**src/rtl/multicycle_control.sv**
```systemverilog
// multicycle_control: Moore FSM sequencing MIPS instructions through the
// shared-ALU/shared-memory multicycle datapath. It stalls on memReady_in,
// times out long memory waits, and parks in a sticky ERROR state.
// Optional: define MULTICYCLE_BNE_EN to decode bne (000101) as a branch.
module multicycle_control #(
   parameter int MEM_TIMEOUT   = 15,
   parameter int TIMEOUT_WIDTH = 8
) (
   input  logic       clock_in,
   input  logic       reset_in,
   input  logic [5:0] opcode_in,
   input  logic       memReady_in,
   output logic       pcWrite_out,
   output logic       pcWriteCond_out,
   output logic       branchNe_out,
   output logic       iorD_out,
   output logic       memRead_out,
   output logic       memWrite_out,
   output logic       irWrite_out,
   output logic       memtoReg_out,
   output logic [1:0] pcSource_out,
   output logic [1:0] aluOp_out,
   output logic       aluSrcA_out,
   output logic [1:0] aluSrcB_out,
   output logic       regWrite_out,
   output logic       regDst_out,
   output logic [3:0] state_out,
   output logic       error_out,
   output logic [1:0] errorCause_out
);

   typedef enum logic [3:0] {
      S_FETCH   = 4'd0,  S_DECODE = 4'd1,  S_MEMADR = 4'd2,  S_MEMRD  = 4'd3,
      S_MEMWB   = 4'd4,  S_MEMWR  = 4'd5,  S_EXECUTE = 4'd6, S_ALUWB  = 4'd7,
      S_BRANCH  = 4'd8,  S_JUMP   = 4'd9,  S_ADDIEX = 4'd10, S_ADDIWB = 4'd11,
      S_ERROR   = 4'd15
   } state_t;

   localparam logic [5:0] OP_RTYPE = 6'b000000;
   localparam logic [5:0] OP_LW    = 6'b100011;
   localparam logic [5:0] OP_SW    = 6'b101011;
   localparam logic [5:0] OP_BEQ   = 6'b000100;
   localparam logic [5:0] OP_BNE   = 6'b000101;
   localparam logic [5:0] OP_J     = 6'b000010;
   localparam logic [5:0] OP_ADDIU = 6'b001001;

   localparam logic [TIMEOUT_WIDTH-1:0] TIMEOUT_V = TIMEOUT_WIDTH'(MEM_TIMEOUT);

   state_t                   state, state_nxt;
   logic [1:0]               cause, cause_nxt;
   logic [TIMEOUT_WIDTH-1:0] wait_cnt;
   logic                     mem_wait, timeout;

   // States that block on the memory handshake, and the expiry of that wait
   assign mem_wait = (state == S_FETCH) || (state == S_MEMRD) || (state == S_MEMWR);
   assign timeout  = mem_wait && !memReady_in && (MEM_TIMEOUT != 0) && (wait_cnt == TIMEOUT_V);

   // State and error-cause registers
   always_ff @(posedge clock_in or posedge reset_in) begin
      if (reset_in) begin
         state <= S_FETCH;
         cause <= 2'b00;
      end else begin
         state <= state_nxt;
         cause <= cause_nxt;
      end
   end

   // Wait counter: cleared on every state change, saturating count of stalled cycles
   always_ff @(posedge clock_in or posedge reset_in) begin
      if (reset_in)
         wait_cnt <= '0;
      else if (state_nxt != state)
         wait_cnt <= '0;
      else if (mem_wait && !memReady_in && (wait_cnt != '1))
         wait_cnt <= wait_cnt + 1'b1;
   end

`ifdef MULTICYCLE_BNE_EN
   logic bne_q;
   // Remember whether the branch decoded this instruction is bne
   always_ff @(posedge clock_in or posedge reset_in) begin
      if (reset_in)
         bne_q <= 1'b0;
      else if (state == S_DECODE)
         bne_q <= (opcode_in == OP_BNE);
   end
`endif

   // Next-state logic; a memory timeout overrides the normal hold
   always_comb begin
      state_nxt = state;
      cause_nxt = cause;
      case (state)
         S_FETCH:   if (memReady_in) state_nxt = S_DECODE;
         S_DECODE: begin
            case (opcode_in)
               OP_RTYPE:     state_nxt = S_EXECUTE;
               OP_LW, OP_SW: state_nxt = S_MEMADR;
               OP_BEQ:       state_nxt = S_BRANCH;
`ifdef MULTICYCLE_BNE_EN
               OP_BNE:       state_nxt = S_BRANCH;
`endif
               OP_J:         state_nxt = S_JUMP;
               OP_ADDIU:     state_nxt = S_ADDIEX;
               default: begin
                  state_nxt = S_ERROR;
                  cause_nxt = 2'b01;
               end
            endcase
         end
         // opcode_in comes from the IR, so it is still valid here
         S_MEMADR:  state_nxt = (opcode_in == OP_SW) ? S_MEMWR : S_MEMRD;
         S_MEMRD:   if (memReady_in) state_nxt = S_MEMWB;
         S_MEMWB:   state_nxt = S_FETCH;
         S_MEMWR:   if (memReady_in) state_nxt = S_FETCH;
         S_EXECUTE: state_nxt = S_ALUWB;
         S_ALUWB:   state_nxt = S_FETCH;
         S_BRANCH:  state_nxt = S_FETCH;
         S_JUMP:    state_nxt = S_FETCH;
         S_ADDIEX:  state_nxt = S_ADDIWB;
         S_ADDIWB:  state_nxt = S_FETCH;
         S_ERROR:   state_nxt = S_ERROR;
         default:   state_nxt = S_FETCH;
      endcase
      if (timeout) begin
         state_nxt = S_ERROR;
         cause_nxt = 2'b10;
      end
   end

   // Moore outputs from the registered state; reset blanks them immediately
   always_comb begin
      pcWrite_out     = 1'b0;
      pcWriteCond_out = 1'b0;
      branchNe_out    = 1'b0;
      iorD_out        = 1'b0;
      memRead_out     = 1'b0;
      memWrite_out    = 1'b0;
      irWrite_out     = 1'b0;
      memtoReg_out    = 1'b0;
      pcSource_out    = 2'b00;
      aluOp_out       = 2'b00;
      aluSrcA_out     = 1'b0;
      aluSrcB_out     = 2'b00;
      regWrite_out    = 1'b0;
      regDst_out      = 1'b0;
      error_out       = 1'b0;
      if (!reset_in) begin
         case (state)
            S_FETCH: begin
               memRead_out = 1'b1;
               aluSrcB_out = 2'b01;
               irWrite_out = memReady_in;
               pcWrite_out = memReady_in;
            end
            S_DECODE:  aluSrcB_out = 2'b11;
            S_MEMADR: begin
               aluSrcA_out = 1'b1;
               aluSrcB_out = 2'b10;
            end
            S_MEMRD: begin
               memRead_out = 1'b1;
               iorD_out    = 1'b1;
            end
            S_MEMWB: begin
               memtoReg_out = 1'b1;
               regWrite_out = 1'b1;
            end
            S_MEMWR: begin
               memWrite_out = 1'b1;
               iorD_out     = 1'b1;
            end
            S_EXECUTE: begin
               aluSrcA_out = 1'b1;
               aluOp_out   = 2'b10;
            end
            S_ALUWB: begin
               regDst_out   = 1'b1;
               regWrite_out = 1'b1;
            end
            S_BRANCH: begin
               aluSrcA_out     = 1'b1;
               aluOp_out       = 2'b01;
               pcWriteCond_out = 1'b1;
               pcSource_out    = 2'b01;
`ifdef MULTICYCLE_BNE_EN
               branchNe_out    = bne_q;
`endif
            end
            S_JUMP: begin
               pcWrite_out  = 1'b1;
               pcSource_out = 2'b10;
            end
            S_ADDIEX: begin
               aluSrcA_out = 1'b1;
               aluSrcB_out = 2'b10;
            end
            S_ADDIWB:  regWrite_out = 1'b1;
            S_ERROR:   error_out = 1'b1;
            default: ;
         endcase
      end
   end

   assign state_out      = state;
   assign errorCause_out = cause;

endmodule

```
**config.mk**
```make
export PLATFORM = ihp-sg13g2
export DESIGN_NAME = multicycle_control
export DESIGN_NICKNAME = d
export VERILOG_FILES = /design/src/rtl/multicycle_control.sv
export SDC_FILE = /design/constraint.sdc
export NUM_CORES = 1
export LEC_CHECK = 0
export ABC_AREA = 1
export BUFFER_PORTS_ARGS = -buffer_cell sg13g2_buf_1
export CORE_AREA = 18 18 81 84
export CTS_CLUSTER_SIZE = 4
export DETAILED_ROUTE_END_ITERATION = 16
export DIE_AREA = 0 0 99 102
export GPL_TIMING_DRIVEN = 1
export PLACE_DENSITY = 0.79
export SLEW_MARGIN = 15
export SYNTH_ARGS = -nofsm -noshare
export SYNTH_HDL_FRONTEND = slang
export SYNTH_SLANG_ARGS = --single-unit
```
**constraint.sdc**
```tcl
create_clock -name clock_in -period 1.9 [get_ports clock_in]
set_input_delay 0.19 -clock clock_in [delete_from_list [all_inputs] [get_ports clock_in]]
set_output_delay 0.19 -clock clock_in [all_outputs]
set_load 0.01 [all_outputs]
```
**ihp-sg13g2_excerpts/config.mk**
```make
# Some lines of ihp-sg13g2/config.mk
# The design's config.mk overrides what is set with ?=.
export DONT_USE_CELLS += \
sg13g2_lgcp_1 \
sg13g2_sighold \
sg13g2_slgcp_1 \
sg13g2_dfrbp_2
export IO_PLACER_V ?= Metal2
export IO_PLACER_H ?= Metal3
export CORE_MARGIN ?= 17.5
export PLACE_DENSITY ?= 0.65
export MIN_ROUTING_LAYER    ?= Metal2
export MAX_ROUTING_LAYER    ?= Metal5
```
**ihp-sg13g2_excerpts/tech.lef**
```lef
# Some lines of ihp-sg13g2/lef/sg13g2_tech.lef
LAYER Metal2
  TYPE ROUTING ;
  DIRECTION VERTICAL ;
  PITCH 0.48 ;
  WIDTH 0.20 ;
END Metal2
LAYER Metal3
  TYPE ROUTING ;
  DIRECTION HORIZONTAL ;
  PITCH 0.42 ;
  WIDTH 0.20 ;
END Metal3
LAYER Metal4
  TYPE ROUTING ;
  DIRECTION VERTICAL ;
  PITCH 0.48 ;
  WIDTH 0.20 ;
END Metal4
LAYER Metal5
  TYPE ROUTING ;
  DIRECTION HORIZONTAL ;
  PITCH 0.42 ;
  WIDTH 0.20 ;
END Metal5
# Some lines of ihp-sg13g2/lef/sg13g2_stdcell.lef
SITE CoreSite
  CLASS CORE ;
  SIZE 0.48 BY 3.78 ;
END CoreSite
```
**ihp-sg13g2_excerpts/setRC.tcl**
```tcl
# Some lines of ihp-sg13g2/setRC.tcl
# kohm/um and pF/um, for estimates until the routed wires are extracted.
set_layer_rc -layer Metal2 -resistance 2.53519E-03 -capacitance 1.69121E-04
set_layer_rc -layer Metal3 -resistance 1.54329E-03 -capacitance 1.82832E-04
set_layer_rc -layer Metal4 -resistance 6.31424E-04 -capacitance 1.66454E-04
set_layer_rc -layer Metal5 -resistance 6.84051E-04 -capacitance 8.57431E-05
set_wire_rc -signal -resistance 2.07259E-03 -capacitance 1.73072E-04
set_wire_rc -clock -resistance 2.48603E-03 -capacitance 1.44812E-04
```
**ihp-sg13g2_excerpts/cells.lib**
```liberty
/* Parts of the Liberty data used for synthesis and timing (excerpt, values as in the source). It
   holds, for a selection of cell families, the type with the most total area after synthesis of run
   1. Some cells of the worst setup path after synthesis of run 1 are included. Delay tables are
   given for some arcs of that path, cut to the rows and columns near its slews and loads.
   Everything else is left out. */
/* ihp-sg13g2/lib/sg13g2_stdcell_typ_1p20V_25C.lib */
library (sg13g2_stdcell_typ_1p20V_25C) {
  delay_model : table_lookup;
  capacitive_load_unit (1,pf);
  leakage_power_unit : "1pW";
  time_unit : "1ns";
  voltage_unit : "1V";
  input_threshold_pct_fall : 50;
  input_threshold_pct_rise : 50;
  nom_temperature : 25;
  nom_voltage : 1.2;
  output_threshold_pct_fall : 50;
  output_threshold_pct_rise : 50;
  slew_lower_threshold_pct_fall : 20;
  slew_lower_threshold_pct_rise : 20;
  slew_upper_threshold_pct_fall : 80;
  slew_upper_threshold_pct_rise : 80;
  operating_conditions (sg13g2_stdcell_typ_1p20V_25C) {
    process : 1;
    temperature : 25;
    voltage : 1.2;
  }
  lu_table_template (TIMING_DELAY_7x7ds1) {
    variable_1 : input_net_transition;
    variable_2 : total_output_net_capacitance;
  }
  cell (sg13g2_dfrbpq_1) {
    area : 48.9888;
    cell_leakage_power : 510.516;
    pin (Q) {
      direction : "output";
      function : "IQ";
      timing () {
        related_pin : "CLK";
        timing_sense : non_unate;
        timing_type : rising_edge;
        cell_rise (TIMING_DELAY_7x7ds1) {
          index_1 ("0.0186, 0.0966, 0.174");
          index_2 ("0.0234, 0.039");
          values ( \
            "0.221556, 0.264872", \
            "0.259702, 0.303134", \
            "0.28525, 0.328671" \
          );
        }
      }
    }
    pin (CLK) {
      direction : "input";
      capacitance : 0.00276968;
    }
    pin (D) {
      direction : "input";
      capacitance : 0.00141962;
    }
    pin (RESET_B) {
      direction : "input";
      capacitance : 0.00508666;
    }
    ff (IQ,IQN) {
      clear : "RESET_B'";
      clocked_on : "CLK";
      next_state : "D";
    }
  }
  cell (sg13g2_inv_4) {
    area : 10.8864;
    pin (Y) {
      direction : "output";
      function : "!(A)";
      timing () {
        related_pin : "A";
        timing_sense : negative_unate;
        timing_type : combinational;
        cell_fall (TIMING_DELAY_7x7ds1) {
          index_1 ("0.0966, 0.174");
          index_2 ("0.001, 0.0936, 0.156");
          values ( \
            "0.0319803, 0.117677, 0.155566", \
            "0.0399339, 0.151627, 0.196367" \
          );
        }
      }
    }
    pin (A) {
      direction : "input";
      capacitance : 0.0112211;
    }
  }
  cell (sg13g2_nand2_2) {
    area : 10.8864;
    pin (Y) {
      direction : "output";
      function : "!(A*B)";
      timing () {
        related_pin : "A";
        timing_sense : negative_unate;
        timing_type : combinational;
        cell_fall (TIMING_DELAY_7x7ds1) {
          index_1 ("0.0186, 0.0966");
          index_2 ("0.001, 0.0468");
          values ( \
            "0.027759, 0.128487", \
            "0.0486642, 0.169885" \
          );
        }
      }
    }
    pin (A) {
      direction : "input";
      capacitance : 0.00559162;
    }
    pin (B) {
      direction : "input";
      capacitance : 0.00571313;
    }
  }
  cell (sg13g2_nand3_1) {
    area : 9.072;
    cell_leakage_power : 87.1848;
    pin (Y) {
      direction : "output";
      function : "!(A*B*C)";
    }
    pin (A) {
      direction : "input";
      capacitance : 0.00287977;
    }
    pin (B) {
      direction : "input";
      capacitance : 0.00300949;
    }
    pin (C) {
      direction : "input";
      capacitance : 0.00297917;
    }
  }
  cell (sg13g2_nor2_1) {
    area : 7.2576;
    cell_leakage_power : 82.9235;
    pin (Y) {
      direction : "output";
      function : "!(A+B)";
    }
    pin (A) {
      direction : "input";
      capacitance : 0.00304068;
    }
    pin (B) {
      direction : "input";
      capacitance : 0.00291906;
    }
  }
  cell (sg13g2_nor2_2) {
    area : 10.8864;
    pin (Y) {
      direction : "output";
      function : "!(A+B)";
      timing () {
        related_pin : "B";
        timing_sense : negative_unate;
        timing_type : combinational;
        cell_rise (TIMING_DELAY_7x7ds1) {
          index_1 ("0.0186, 0.0966");
          index_2 ("0.001, 0.0234");
          values ( \
            "0.0310609, 0.0993172", \
            "0.0515849, 0.133242" \
          );
        }
      }
    }
    pin (A) {
      direction : "input";
      capacitance : 0.00580332;
    }
    pin (B) {
      direction : "input";
      capacitance : 0.00560432;
    }
  }
}
```
-- Word level (Yosys, flattened, before mapping)
Cells that the tools add are included.
- register bits after elaboration: 14
- input bits: 9
- output and inout port bits: 24
- eq/ne operators: 21
- reductions and logical operators: 18
- multiplexer cells: 40
- add/sub/neg operators: 1
- operators by type and width (operator ; number):
    one-hot mux 4 bit (8 select lines) ; 1
    2-to-1 mux 1 bit ; 21
    equality test 4 bit (second input constant) ; 5
    one-hot mux 4 bit (5 select lines) ; 1
    equality test 4 x 3 -> 1 bit (second input constant) ; 4
    2-to-1 mux 4 bit ; 4
    2-to-1 mux 8 bit ; 2
    equality test 6 bit (second input constant) ; 2
    2-to-1 mux 2 bit ; 6
    adder 8 x 1 -> 8 bit (second input constant) ; 1
    equality test 4 x 2 -> 1 bit (second input constant) ; 2
    equality test 8 x 4 -> 1 bit (second input constant) ; 1
    != test 8 bit (second input constant) ; 1
    one-hot mux 2 bit (2 select lines) ; 2
    OR reduction 2 bit ; 4
    equality test 6 x 2 -> 1 bit (second input constant) ; 1
    equality test 6 x 3 -> 1 bit (second input constant) ; 1
    equality test 6 x 4 -> 1 bit (second input constant) ; 1
    zero test 6 bit ; 1
    one-hot mux 2 bit (3 select lines) ; 1
    OR reduction 6 bit ; 1
    equality test 4 x 1 -> 1 bit (second input constant) ; 1
    zero test 4 bit ; 1
    != test 4 bit ; 1
    10 further kinds ; 14

-- Depth between registers and ports, before layout
Gate-level depths: netlist of run 1.
- word-level depth: 8
- gate-level depth with buffers: 12

-- Worst setup path before layout of run 1
OpenSTA, ideal clock, no wires.
- kind: register -> register
- start point: register state[0] (netlist: state_out[0])
- end point: register wait_cnt[0]
- period minus slack after synthesis: 1228 ps
- data arrival time: 1099 ps
- path slack: 672 ps
- path buffers: 1
- cell stages (with the launch flop): 12
- path through: dfrbpq_1 > inv_4 > nor2_2 > nand2_2 > nor2_1 > nand3_1 > nor2b_2 > nor2_2 > nand3_1 > nand3_1 > buf_4 > nor3_2
- word-level cells in the longest chain between the ends: 8
- elaborated cells between the ends (all ways): 21
- classes of those cells: eq/ne: 8; mux: 6; reduce/logical: 7
- ends and longest elaborated chain (what ; line ; RTL):
    start, declared ; 49 ; state_t state, state_nxt;
    start signal, assigned ; 64 ; state <= state_nxt;
    branches (longest 8 deep; another with one-hot mux 4 bit (8 select lines)) ; -- ;
    end signal, assigned ; 76 ; wait_cnt <= wait_cnt + 1'b1;
    end, declared ; 51 ; logic [TIMEOUT_WIDTH-1:0] wait_cnt;
Parallel ways; which one is timed is not known.
A chain may end at the register's enable or synchronous reset.

-- Final worst setup path of run 1
- start point: register state[0] (netlist: state_out[0])
- end point: register wait_cnt[2]
Same word-level chain as after synthesis.

-- The excerpt's cells in the synthesized netlist of run 1
- cells by type (cell ; number ; total area (µm²)):
    dfrbpq_1 ; 14 ; 685.8
    nor2_1 ; 29 ; 210.5
    nand3_1 ; 19 ; 172.4
    nor2_2 ; 8 ; 87.1
    nand2_2 ; 6 ; 65.3
    inv_4 ; 2 ; 21.8
    types not in the excerpt (18) ; 94 ; 843.7
    total ; 172 ; 2086.6

-- Slew, load and delay along the worst setup path after synthesis of run 1
OpenSTA, ideal clock, no wires.
- kind: register -> register
- launch clock arrival: 0.0000 ns
- arcs (cell ; pins ; edges ; input transition (ns) ; fanout ; load (pF) ; cell delay (ns)):
    dfrbpq_1 ; CLK -> Q ; rise -> rise ; 0.0000 ; 5 ; 0.0362 ; 0.2481
    inv_4 ; A -> Y ; rise -> fall ; 0.1545 ; 3 ; 0.0112 ; 0.0495
    nor2_2 ; B -> Y ; fall -> rise ; 0.0356 ; 4 ; 0.0172 ; 0.0870
    nand2_2 ; A -> Y ; rise -> fall ; 0.0952 ; 4 ; 0.0121 ; 0.0776
    nor2_1 ; A -> Y ; fall -> rise ; 0.0603 ; 1 ; 0.0031 ; 0.0673
    nand3_1 ; C -> Y ; rise -> fall ; 0.0486 ; 3 ; 0.0113 ; 0.1302
    nor2b_2 ; A -> Y ; fall -> rise ; 0.1209 ; 3 ; 0.0114 ; 0.0906
    nor2_2 ; B -> Y ; rise -> fall ; 0.0808 ; 4 ; 0.0140 ; 0.0606
    nand3_1 ; A -> Y ; fall -> rise ; 0.0408 ; 1 ; 0.0031 ; 0.0389
    nand3_1 ; C -> Y ; rise -> fall ; 0.0483 ; 1 ; 0.0036 ; 0.0826
    buf_4 ; A -> X ; fall -> fall ; 0.0567 ; 8 ; 0.0432 ; 0.1102
    nor3_2 ; C -> Y ; fall -> rise ; 0.0480 ; 1 ; 0.0014 ; 0.0569
- data arrival time: 1.0994 ns
- data required time: 1.7711 ns
- path slack: 0.6717 ns

==> results of run 1 <==
[Yosys cell counts]
cell / n / area share (%)
nand2_1: 23 / 8.0
and2_1: 1 / 0.43
nor3_1: 5 / 2.2
nor2b_1: 1 / 0.43
inv_4: 2 / 1.0
nor2_2: 8 / 4.2
nor2_1: 29 / 10
dfrbpq_1: 14 / 33
nand4_1: 3 / 1.6
tielo: 1 / 0.35
o21ai_1: 3 / 1.3
buf_4: 1 / 0.70
xnor2_1: 6 / 4.2
nand2_2: 6 / 3.1
nand3b_1: 1 / 0.61
a21oi_1: 5 / 2.2
nor3_2: 9 / 7.0
inv_2: 1 / 0.35
nand2b_1: 5 / 2.2
a21o_1: 2 / 1.2
nor2b_2: 1 / 0.61
inv_1: 22 / 5.7
buf_1: 4 / 1.4
nand3_1: 19 / 8.3
[cells by family after synthesis]
group                     synth area share, %
AOI/OAI and AO/OA                        4.70
xor gates and xnor gates                 4.17
buffers and inverters                    9.22
DFF                                      32.9
other                                   0.348
and+or+nand+nor                          48.7
[worst paths after layout]
| check | startpoint | to | slack (ns) |
|---|---|---|---|
| max | state_out[0]$_DFF_PP0_ | wait_cnt[2]$_DFFE_PP0P_ | 0.37 |
| min | errorCause_out[1]$_DFFE_PP0P_ | errorCause_out[1]$_DFFE_PP0P_ | 0.33 |
| max reg2reg | state_out[0]$_DFF_PP0_ | wait_cnt[2]$_DFFE_PP0P_ | 0.37 |
| min reg2reg | errorCause_out[1]$_DFFE_PP0P_ | errorCause_out[1]$_DFFE_PP0P_ | 0.33 |
| max in group asynchronous | reset_in | wait_cnt[3]$_DFFE_PP0P_ | 1.09 |
| min in group asynchronous | reset_in | state_out[1]$_DFF_PP0_ | 0.52 |
[layer usage]
metal	up-vias	track usage [%]	routed length (um)
Metal5	-	0	0
Metal4	0	0	128
Metal3	23	8.03	1560
Metal2	493	16.4	2410
Metal1	623	-	-
[power groups by stage]
stage	clock [W]	combinational, W	sequential [W]
after floorplan	0	0.0000129	0.000380
after global placement	0	0.0000230	0.000380
after detailed placement	0	0.0000244	0.000379
after CTS	0.0000911	0.0000244	0.000371
after global routing	0.000102	0.0000276	0.000370
final	0.0000906	0.0000241	0.000371
[through the flow]
| step | utilization, % | power [W] |
|---|---|---|
| after floorplan | - | 0.000393 |
| after global placement | 57.3 | 0.000403 |
| after detailed placement | 57.3 | 0.000404 |
| after CTS | 58.0 | 0.000487 |
| after global routing | 58.0 | 0.000500 |
| final | 58.0 | 0.000486 |
[sequential cells by signal (all words and copies together) (netlist names)]
signal          cells
wait_cnt            8
errorCause_out      2
state_out           4
[placed cells by master, fill, tap and decap left out]
cell,count
nand2b_1,5
buf_1,35
inv_4,2
nand2_1,23
nor2_1,29
buf_2,3
nand4_1,3
nand3_1,19
inv_2,1
inv_1,22
a21o_1,2
xnor2_1,6
nor2b_2,1
nor3_1,5
a21oi_1,5
o21ai_1,3
dfrbpq_1,14
nand2_2,6
nand3b_1,1
nor3_2,9
and2_1,1
nor2b_1,1
tielo,1
nor2_2,8
[cell type report]
class | count | area share (%)
tie cells | 1 | 0.312
inverters | 25 | 6.40
flip-flops and latches | 14 | 29.5
multi-input cells | 127 | 51.7
repair buffers | 35 | 10.9
clock buffers | 3 | 1.17
==> flow_summary_export.csv, run 1 <==
group,metric,value,unit
run_status,status,"finished clean",
grt,grt_pass1_wl,6850,um
critical_path,critPathBufInv,2,
critical_path,crit_top_cell,"nand3_1",
detailed_routing,drtPass1Iterations,4,
power,internal-power,0.000411,W
die,die_area,0.0101,mm^2
critical_path,cp_max_fo,8,
place,placement.io_buffers,31,
sta,fin_hold_ws,0.328,ns
clock_network,cts_buffers,3,
detailed_routing,antenna_left,0,
sta,worstMarginPinSlew,0.244,ns
sta,final.min_clock_period,1.53,ns
run,max_cap_violations,0,
clock_network,cts_num_sinks,14,
sta,skew,0.00313,ns
clock_network,cts_max_path_buffers,2,
sta,setup_viol_count_final,0,
hold_path,hold_path_depth,1,
place,routabilityCongestion,0.517,
sta,fin_tns_setup,0,ns
synthesis,ys_types,24,
sta,fmax,653,MHz
clock_network,cts_hold_buf,0,
power,p_sw,0.0000753,W
sta,grt_setup_unrepaired,"no",
clock_network,ctsResizeCount,0,
critical_path,critPathKind,"reg2reg",
clock_network,clk_latency,0.18,ns
grt,track_usage,5.89,%
die,die_h,102,um
detailed_routing,wl,4100,um
clock_network,cts-htree-levels,1,
grt,grt_remaining_overflow,0,
detailed_routing,post_drt_wl_per_cell,20.0,um
power,leakage,114,nW
sta,max_slew_margin,90.3,%
clock_network,post-cts-setup-buffers,0,
die,die_width,99,um
final_layout,fillers,232,
clock_network,cts_tree,"done",
grt,grt_pass1_vias,1153,
die,start_util,52.0,%
power,power.density,209,mW/mm^2
sta,hold_violations,0,
synthesis,ys_seq_area_share,32.9,%
power,seqPwrFrac,76.4,%
final_layout,regArea,686,um^2
die,coreArea,0.00401,mm^2
synthesis,syn-cell-area,0.00209,mm^2
final_layout,area.growth.synth_to_final,11.4,%
power,combPwrFrac,5.0,%
sta,setup_ws,0.370,ns
die,taps,0,
synthesis,yosys_warnings,1,
final_layout,n_antenna_cell,0,
synthesis,synthesis.nets,181,
critical_path,cpPeakStageDelay,0.28,ns
clock_network,clk_pin_slew_worst_paths,0.08,ns
critical_path,worst_setup_path_end_kind,"flop",
critical_path,reg2reg_depth,11,
critical_path,worstPathArrival,1.58,ns
critical_path,worstPathRequired,1.95,ns
power,p_sw_share,15.5,%
detailed_routing,vias_per_cell,5.56,
power,clock_power_share,18.6,%
final_layout,stdcell_count,205,
critical_path,cp_top_family,"simple AND/OR/NAND/NOR gates",
place,post-place-ws,0.389,ns
grt,grt_max_degree,9,
sta,fin_crit_sh,80.6,%
final_layout,finalNetCount,216,
place,place_hpwl,3560,um
critical_path,cp_num_cells,11,
detailed_routing,drc_errors,0,
detailed_routing,drt_iter0_markers,84,
synthesis,ys_ff_latch,14,
synthesis,synth_cells,172,
detailed_routing,num_vias,1139,
critical_path,startpoint_type,"flop",
place,dpl.cell_count,202,
die,num_io_pins,33,
place,dpl_cell_area,0.00230,mm^2
critical_path,path_cells,"inv_4 -> nor2_2 -> nand2_2 -> nor2_1 -> nand3_1 -> nor2b_2 -> nor2_2 -> nand3_1 -> nand3_1 -> buf_1 -> nor3_2",
final_layout,drive_gt1_share,14.6,%
sta,drv_fanout,0,
hold_path,hold_path.class,"reg2reg",
sta,report.final.slew_viol_count,0,
clock_network,cts_root_buf,"buf_2",
die,num_rows,17,
critical_path,critPathSlowestCell,"dfrbpq_1",
synthesis,post_synth.cell_area_avg,12.1,um^2
final_layout,multi_input_area,0.00120,mm^2
power,vdd_drop_max,0.573,mV
final_layout,design_area,0.00232,mm^2
grt,antenna_found_initial,0,
Power figures use the tool's default switching activity.
==> run 2, diff against run 1 <==
Settings changed: ABC_AREA 1 to 0, CORE_AREA 18 18 81 84 to unset, CORE_UTILIZATION set to 50, DIE_AREA 0 0 99 102 to unset, PLACE_DENSITY 0.79 to 0.76.
Clock period 1.9 ns to 1.3 ns, I/O delays scaled along.
==> flow_summary_export.csv, run 2 <==
group,metric,value,unit
hold_path,hp-start,"errorCause_out[0]$_DFFE_PP0P_",
detailed_routing,drt_iter0_markers,127,
detailed_routing,post_drt_wl_per_cell,22.5,um
grt,antenna_found_initial,0,
final_layout,fillers,213,
final_layout,finalNetCount,257,
critical_path,startpoint_type,"flop",
synthesis,ys_seq_area_share,28.8,%
detailed_routing,wl,5550,um
die,taps,0,
sta,worstMarginPinSlew,0.268,ns
place,dpl.cell_count,234,
synthesis,ys_types,30,
synthesis,syn-cell-area,0.00238,mm^2
final_layout,area.growth.synth_to_final,26.2,%
detailed_routing,num_vias,1538,
critical_path,critPathKind,"reg2reg",
synthesis,yosys_warnings,1,
grt,grt_remaining_overflow,0,
critical_path,reg2reg_slack,-0.03,ns
critical_path,worstPathArrival,1.37,ns
synthesis,netlist_top_cells_count,"o21ai_1 (15), dfrbpq_1 (14), nand2_1 (13)",
final_layout,drive_gt1_share,18.6,%
final_layout,largest_register,"wait_cnt",
final_layout,regArea,691,um^2
sta,drv_fanout,0,
final_layout,multi_input_area,0.00149,mm^2
die,die_h,104,um
critical_path,critPathSlowestCell,"dfrbpq_2",
clock_network,clk_latency,0.17,ns
hold_path,hold_path_depth,2,
critical_path,cp_num_cells,8,
critical_path,path_cells,"buf_8 -> buf_2 -> xnor2_1 -> o21ai_1 -> o21ai_1 -> nand3_1 -> buf_8 -> nor4_2",
grt,grt_pass1_wl,8890,um
sta,max_slew_margin,89.3,%
final_layout,n_antenna_cell,0,
sta,fmax,754,MHz
place,routabilityCongestion,0.554,
clock_network,cts-htree-levels,1,
critical_path,worstPathRequired,1.34,ns
critical_path,regToRegEndpoint,"wait_cnt[4]$_DFFE_PP0P_",
power,leakage,106,nW
clock_network,cts_num_sinks,14,
die,num_io_pins,33,
synthesis,yosys-top-cells-area,"dfrbpq_1 (29%), nor4_2 (7.3%), o21ai_1 (5.7%)",
place,place_hpwl,4440,um
critical_path,cpPeakStageDelay,0.24,ns
final_layout,stdcell_count,247,
die,die_width,104,um
synthesis,synth_ff_type,"dfrbpq_1",
sta,final.min_clock_period,1.33,ns
grt,grt_max_degree,9,
grt,track_usage,7.09,%
sta,hold_violations,0,
die,start_util,53.9,%
clock_network,cts_buffers,3,
sta,setup_ws,-0.0267,ns
final_layout,layout_commonest_cell,"buf_1",
critical_path,cp_max_fo,8,
synthesis,synth_cells,174,
synthesis,post_synth.cell_area_avg,13.7,um^2
clock_network,cts_max_path_buffers,2,
run_status,violations,"setup timing",
sta,fin_hold_ws,0.306,ns
clock_network,cts_root_buf,"buf_2",
run_status,status,"finished with violations",
final_layout,post-route-util,68.0,%
power,vdd_drop_max,2.32,mV
die,die_area,0.0108,mm^2
die,num_rows,17,
die,coreArea,0.00441,mm^2
power,power.density,246,mW/mm^2
hold_path,hold-path-endpoint,"errorCause_out[0]$_DFFE_PP0P_",
place,placement.io_buffers,31,
final_layout,layout_common_cells,"buf_1 (66), buf_2 (17), o21ai_1 (15)",
clock_network,cts_tree,"done",
sta,report.final.slew_viol_count,0,
critical_path,critPathBufInv,3,
sta,grt_setup_unrepaired,"yes",
clock_network,clk_pin_slew_worst_paths,0.08,ns
synthesis,yosysMostFrequentCell,"o21ai_1",
detailed_routing,vias_per_cell,6.23,
critical_path,worst_setup_path_end_kind,"flop",
detailed_routing,drc_errors,0,
sta,setup_viol_count_final,3,
grt,grt_pass1_vias,1509,
synthesis,synth_top_area_share,28.8,%
run,max_cap_violations,0,
hold_path,hold_path.class,"reg2reg",
detailed_routing,antenna_left,0,
synthesis,ys_ff_latch,14,
sta,fin_crit_sh,102,%
critical_path,reg2reg_depth,8,
synthesis,synthesis.nets,183,
synthesis,yosys.area.top_type,"dfrbpq_1",
sta,skew,0.00280,ns
critical_path,rr_startpoint,"state_out[0]$_DFF_PP0_",
final_layout,largest_reg_flops,8,
critical_path,cp_top_family,"buffers and inverters",
detailed_routing,drtPass1Iterations,4,
[run 2: changes by cell type in the layout (fill, tap and decap cells not counted), sizes merged, moves of 5 or more]
| cell | change |
|---|---|
| and2 | +5 |
| buf | +51 |
| inv | -18 |
| nand2 | -15 |
| nand3 | -13 |
| nor2 | -27 |
| nor4 | +16 |
| o21ai | +12 |
| xor2 | +6 |
[run 2: worst max-delay path by stage]
stage	start	to	slack [ns]
after global routing	state_out[1]$_DFF_PP0_	wait_cnt[4]$_DFFE_PP0P_	-0.10
after detailed placement	opcode_in[5]	wait_cnt[5]$_DFFE_PP0P_	-0.08
final	state_out[0]$_DFF_PP0_	wait_cnt[4]$_DFFE_PP0P_	-0.03
after global placement	opcode_in[5]	wait_cnt[1]$_DFFE_PP0P_	-0.002
after CTS	state_out[1]$_DFF_PP0_	wait_cnt[0]$_DFFE_PP0P_	0.0003
after floorplan	state_out[0]$_DFF_PP0_	wait_cnt[1]$_DFFE_PP0P_	0.01
[run 2: routing by layer]
layer | vias up | routed length (um) | track usage, %
Metal1 | 771 | - | -
Metal2 | 691 | 2740 | 18.7
Metal3 | 76 | 2430 | 10.7
Metal4 | 0 | 389 | 0
Metal5 | - | 0 | 0
[run 2: cell type report]
type                    count  share of cell area [%]
repair buffers             85                    24.8
clock buffers               4                    1.15
inverters                   7                    1.27
multi-input cells         136                    49.5
tie cells                   1                   0.242
flip-flops and latches     14                    23.0
[run 2: cell families after synthesis]
group | share of synthesized area (%)
AO/OA/AOI/OAI | 13.8
XOR/XNOR | 7.32
AND/OR/NAND/NOR | 40.2
flip-flops | 28.8
buffers and inverters | 9.54
other | 0.305
[run 2: worst min-delay path, delay by kind of cell (launching register included)]
kind	cells	cell delay (ns)
flip-flops	1	0.20
AO/OA/AOI/OAI	1	0.05
buffers and inverters	1	0.03
[run 2: repair_timing]
| item | 4_1_cts | 5_1_grt |
|---|---|---|
| setup buffers | 4 | 5 |
| resized for setup | 13 | 17 |
| setup endpoints to repair | 12 | 22 |
| hold buffers | 0 | 0 |
| pin swaps | 7 | 12 |
[run 2: stage by stage]
stage | TNS [ns] | setup WS (ns) | area [um^2] | total power (W)
finish | -0.0419 | -0.0267 | 3000 | 0.000739
global route | -0.741 | -0.102 | 3000 | 0.000765
CTS | 0 | 0.000254 | 2910 | 0.000743
detailed placement | -0.431 | -0.0815 | 2780 | 0.000612
global placement | -0.0132 | -0.00242 | 2780 | 0.000609
floorplan | 0 | 0.0122 | 2380 | 0.000590
[run 2: power by group]
| part | internal (W) | switching [W] |
|---|---|---|
| clock | 0.0000550 | 0.0000821 |
| combinational | 0.0000177 | 0.0000300 |
| sequential | 0.000554 | 0 |
==> run 3, diff against run 2 <==
Settings changed: ABC_AREA 0 to 1, CORE_UTILIZATION 50 to 49.
==> flow_summary_export.csv, run 3 (same netlist as run 1, synthesis figures left out) <==
group,metric,value,unit
grt,grt_remaining_overflow,0,
power,leakage,88.6,nW
detailed_routing,wl,4910,um
final_layout,largest_register,"wait_cnt",
final_layout,fillers,201,
clock_network,cts-htree-levels,1,
critical_path,worstPathRequired,1.35,ns
die,num_io_pins,33,
final_layout,multi_input_area,0.00124,mm^2
final_layout,finalNetCount,260,
final_layout,layout_commonest_cell,"buf_1",
clock_network,clk_latency,0.18,ns
place,place_hpwl,3770,um
run_status,violations,"setup timing",
power,power.density,261,mW/mm^2
final_layout,regArea,695,um^2
grt,antenna_found_initial,0,
critical_path,startpoint_type,"flop",
critical_path,critPathKind,"reg2reg",
sta,hold_violations,0,
sta,fin_crit_sh,108,%
sta,drv_fanout,0,
die,num_rows,16,
die,taps,0,
detailed_routing,post_drt_wl_per_cell,19.7,um
detailed_routing,drt-metal2-wl,2600,um
detailed_routing,drtPass1Iterations,4,
critical_path,critPathBufInv,4,
clock_network,cts_tree,"done",
grt,grt_max_degree,9,
critical_path,path_cells,"inv_4 -> nor2_2 -> buf_1 -> inv_2 -> nor2_1 -> nor2_1 -> nand3_1 -> nor2_1 -> nand4_1 -> nand2_1 -> nand3_1 -> buf_8 -> nor3_2",
sta,setup_ws,-0.109,ns
die,die_width,100,um
critical_path,cpPeakStageDelay,0.23,ns
grt,track_usage,7.27,%
detailed_routing,routed-wl-metal3,2070,um
die,die_h,100,um
critical_path,cp_max_fo,8,
sta,report.final.slew_viol_count,0,
critical_path,worstPathArrival,1.46,ns
final_layout,layout_common_cells,"buf_1 (74), nor2_1 (26), nand2_1 (21), inv_1 (21), nand3_1 (19)",
sta,worstMarginPinSlew,0.228,ns
sta,fmax,709,MHz
sta,max_slew_margin,90.9,%
detailed_routing,top_layer,"Metal4",
sta,grt_setup_unrepaired,"yes",
clock_network,clk_pin_slew_worst_paths,0.08,ns
sta,setup_viol_count_final,8,
detailed_routing,antenna_left,0,
critical_path,regToRegEndpoint,"wait_cnt[0]$_DFFE_PP0P_",
grt,grt_pass1_wl,8030,um
die,start_util,53.2,%
hold_path,hold-path-endpoint,"state_out[2]$_DFF_PP0_",
run_status,status,"finished with violations",
detailed_routing,drc_errors,0,
die,die_area,0.0101,mm^2
critical_path,crit_top_cell,"nor2_1",
run,max_cap_violations,0,
critical_path,reg2reg_depth,13,
hold_path,hold_path_depth,5,
clock_network,cts_hold_buf,0,
final_layout,drive_gt1_share,20.1,%
hold_path,hold_path.class,"in2reg",
place,post-place-ws,-0.0828,ns
sta,final.min_clock_period,1.41,ns
critical_path,reg2reg_slack,-0.11,ns
clock_network,cts_num_sinks,14,
clock_network,cts_root_buf,"buf_2",
die,coreArea,0.00392,mm^2
detailed_routing,vias_per_cell,5.59,
power,vdd_drop_max,4.45,mV
sta,fin_hold_ws,0.267,ns
clock_network,cts_max_path_buffers,2,
detailed_routing,drt_iter0_markers,65,
detailed_routing,num_vias,1393,
hold_path,hp-start,"memReady_in",
detailed_routing,wl_metal4,246,um
final_layout,area.growth.synth_to_final,31.0,%
critical_path,cp_top_family,"simple AND/OR/NAND/NOR gates",
critical_path,rr_startpoint,"state_out[2]$_DFF_PP0_",
critical_path,critPathSlowestCell,"dfrbpq_2",
critical_path,worst_setup_path_end_kind,"flop",
place,routabilityCongestion,0.526,
final_layout,largest_reg_flops,8,
sta,skew,0.00528,ns
clock_network,cts_buffers,3,
final_layout,n_antenna_cell,0,
critical_path,worstSetupStartpoint,"state_out[2]$_DFF_PP0_",
place,placement.io_buffers,31,
grt,grt_pass1_vias,1353,
==> run 3: changes by cell type in the layout (fill, tap and decap cells not counted), sizes merged, moves of 4 or more <==
cell	delta
a22oi	-4
o21ai	-12
nor4	-16
a21oi	-4
and2	-5
nand3	+13
or2	-4
xor2	-6
inv	+18
nand2	+15
nor2	+27
buf	-7
nor3	+4
==> run 3: report_power, final <==
part           switching (W)  internal [W]   total, W
registers        0.000000535      0.000544   0.000544
logic              0.0000253     0.0000117  0.0000370
clock network      0.0000856     0.0000466   0.000132
==> run 3: worst max-delay path by stage <==
stage | depth (start not counted) | slack, ns | to
5_1_grt | 13 | -0.22 | wait_cnt[0]$_DFFE_PP0P_
3_5_place_dp | 12 | -0.08 | wait_cnt[0]$_DFFE_PP0P_
4_1_cts | 11 | -0.02 | wait_cnt[0]$_DFFE_PP0P_
2_1_floorplan | 11 | 0.07 | wait_cnt[0]$_DFFE_PP0P_
3_3_place_gp | 12 | -0.01 | wait_cnt[1]$_DFFE_PP0P_
6_report | 13 | -0.11 | wait_cnt[0]$_DFFE_PP0P_
==> run 3: what timing repair did <==
action | 4_1_cts | 5_1_grt
endpoints found under the setup margin | 8 | 11
pin swaps | 3 | 20
gates cloned | 0 | 0
gates resized for setup | 10 | 9
setup buffers | 13 | 10
==> run 3: worst min-delay path, stage by stage <==
cell,delay (ns)
buf_1,0.07
nand2_1,0.06
nand3_1,0.05
nor2_1,0.04
nand3_1,0.04
==> run 3: final cells by class <==
cell class	instances	share of cell area, %
sequential	14	25.4
multi-input combinational	127	45.5
inverter	25	5.51
clock buffer	3	0.995
tie	1	0.265
timing repair buffer	79	22.4
==> run 3: through the flow <==
| stage | util [%] | instances | TNS [ns] | cell area [um^2] | total power [W] |
|---|---|---|---|---|---|
| final | 69.8 | 249 | -0.742 | 2730 | 0.000713 |
| after floorplan | - | 172 | 0 | 2090 | 0.000574 |
| after CTS | 67.3 | 241 | -0.0241 | 2640 | 0.000715 |
| after global placement | 63.5 | 225 | -0.0351 | 2490 | 0.000589 |
| after global routing | 69.8 | 249 | -1.65 | 2730 | 0.000735 |
| after detailed placement | 63.5 | 225 | -0.525 | 2490 | 0.000591 |
==> run 3: per-layer routing <==
metal | track usage [%] | up-vias
Metal3 | 10.4 | 50
Metal5 | 0 | -
Metal1 | - | 711
Metal2 | 19.3 | 632
Metal4 | 0.597 | 0
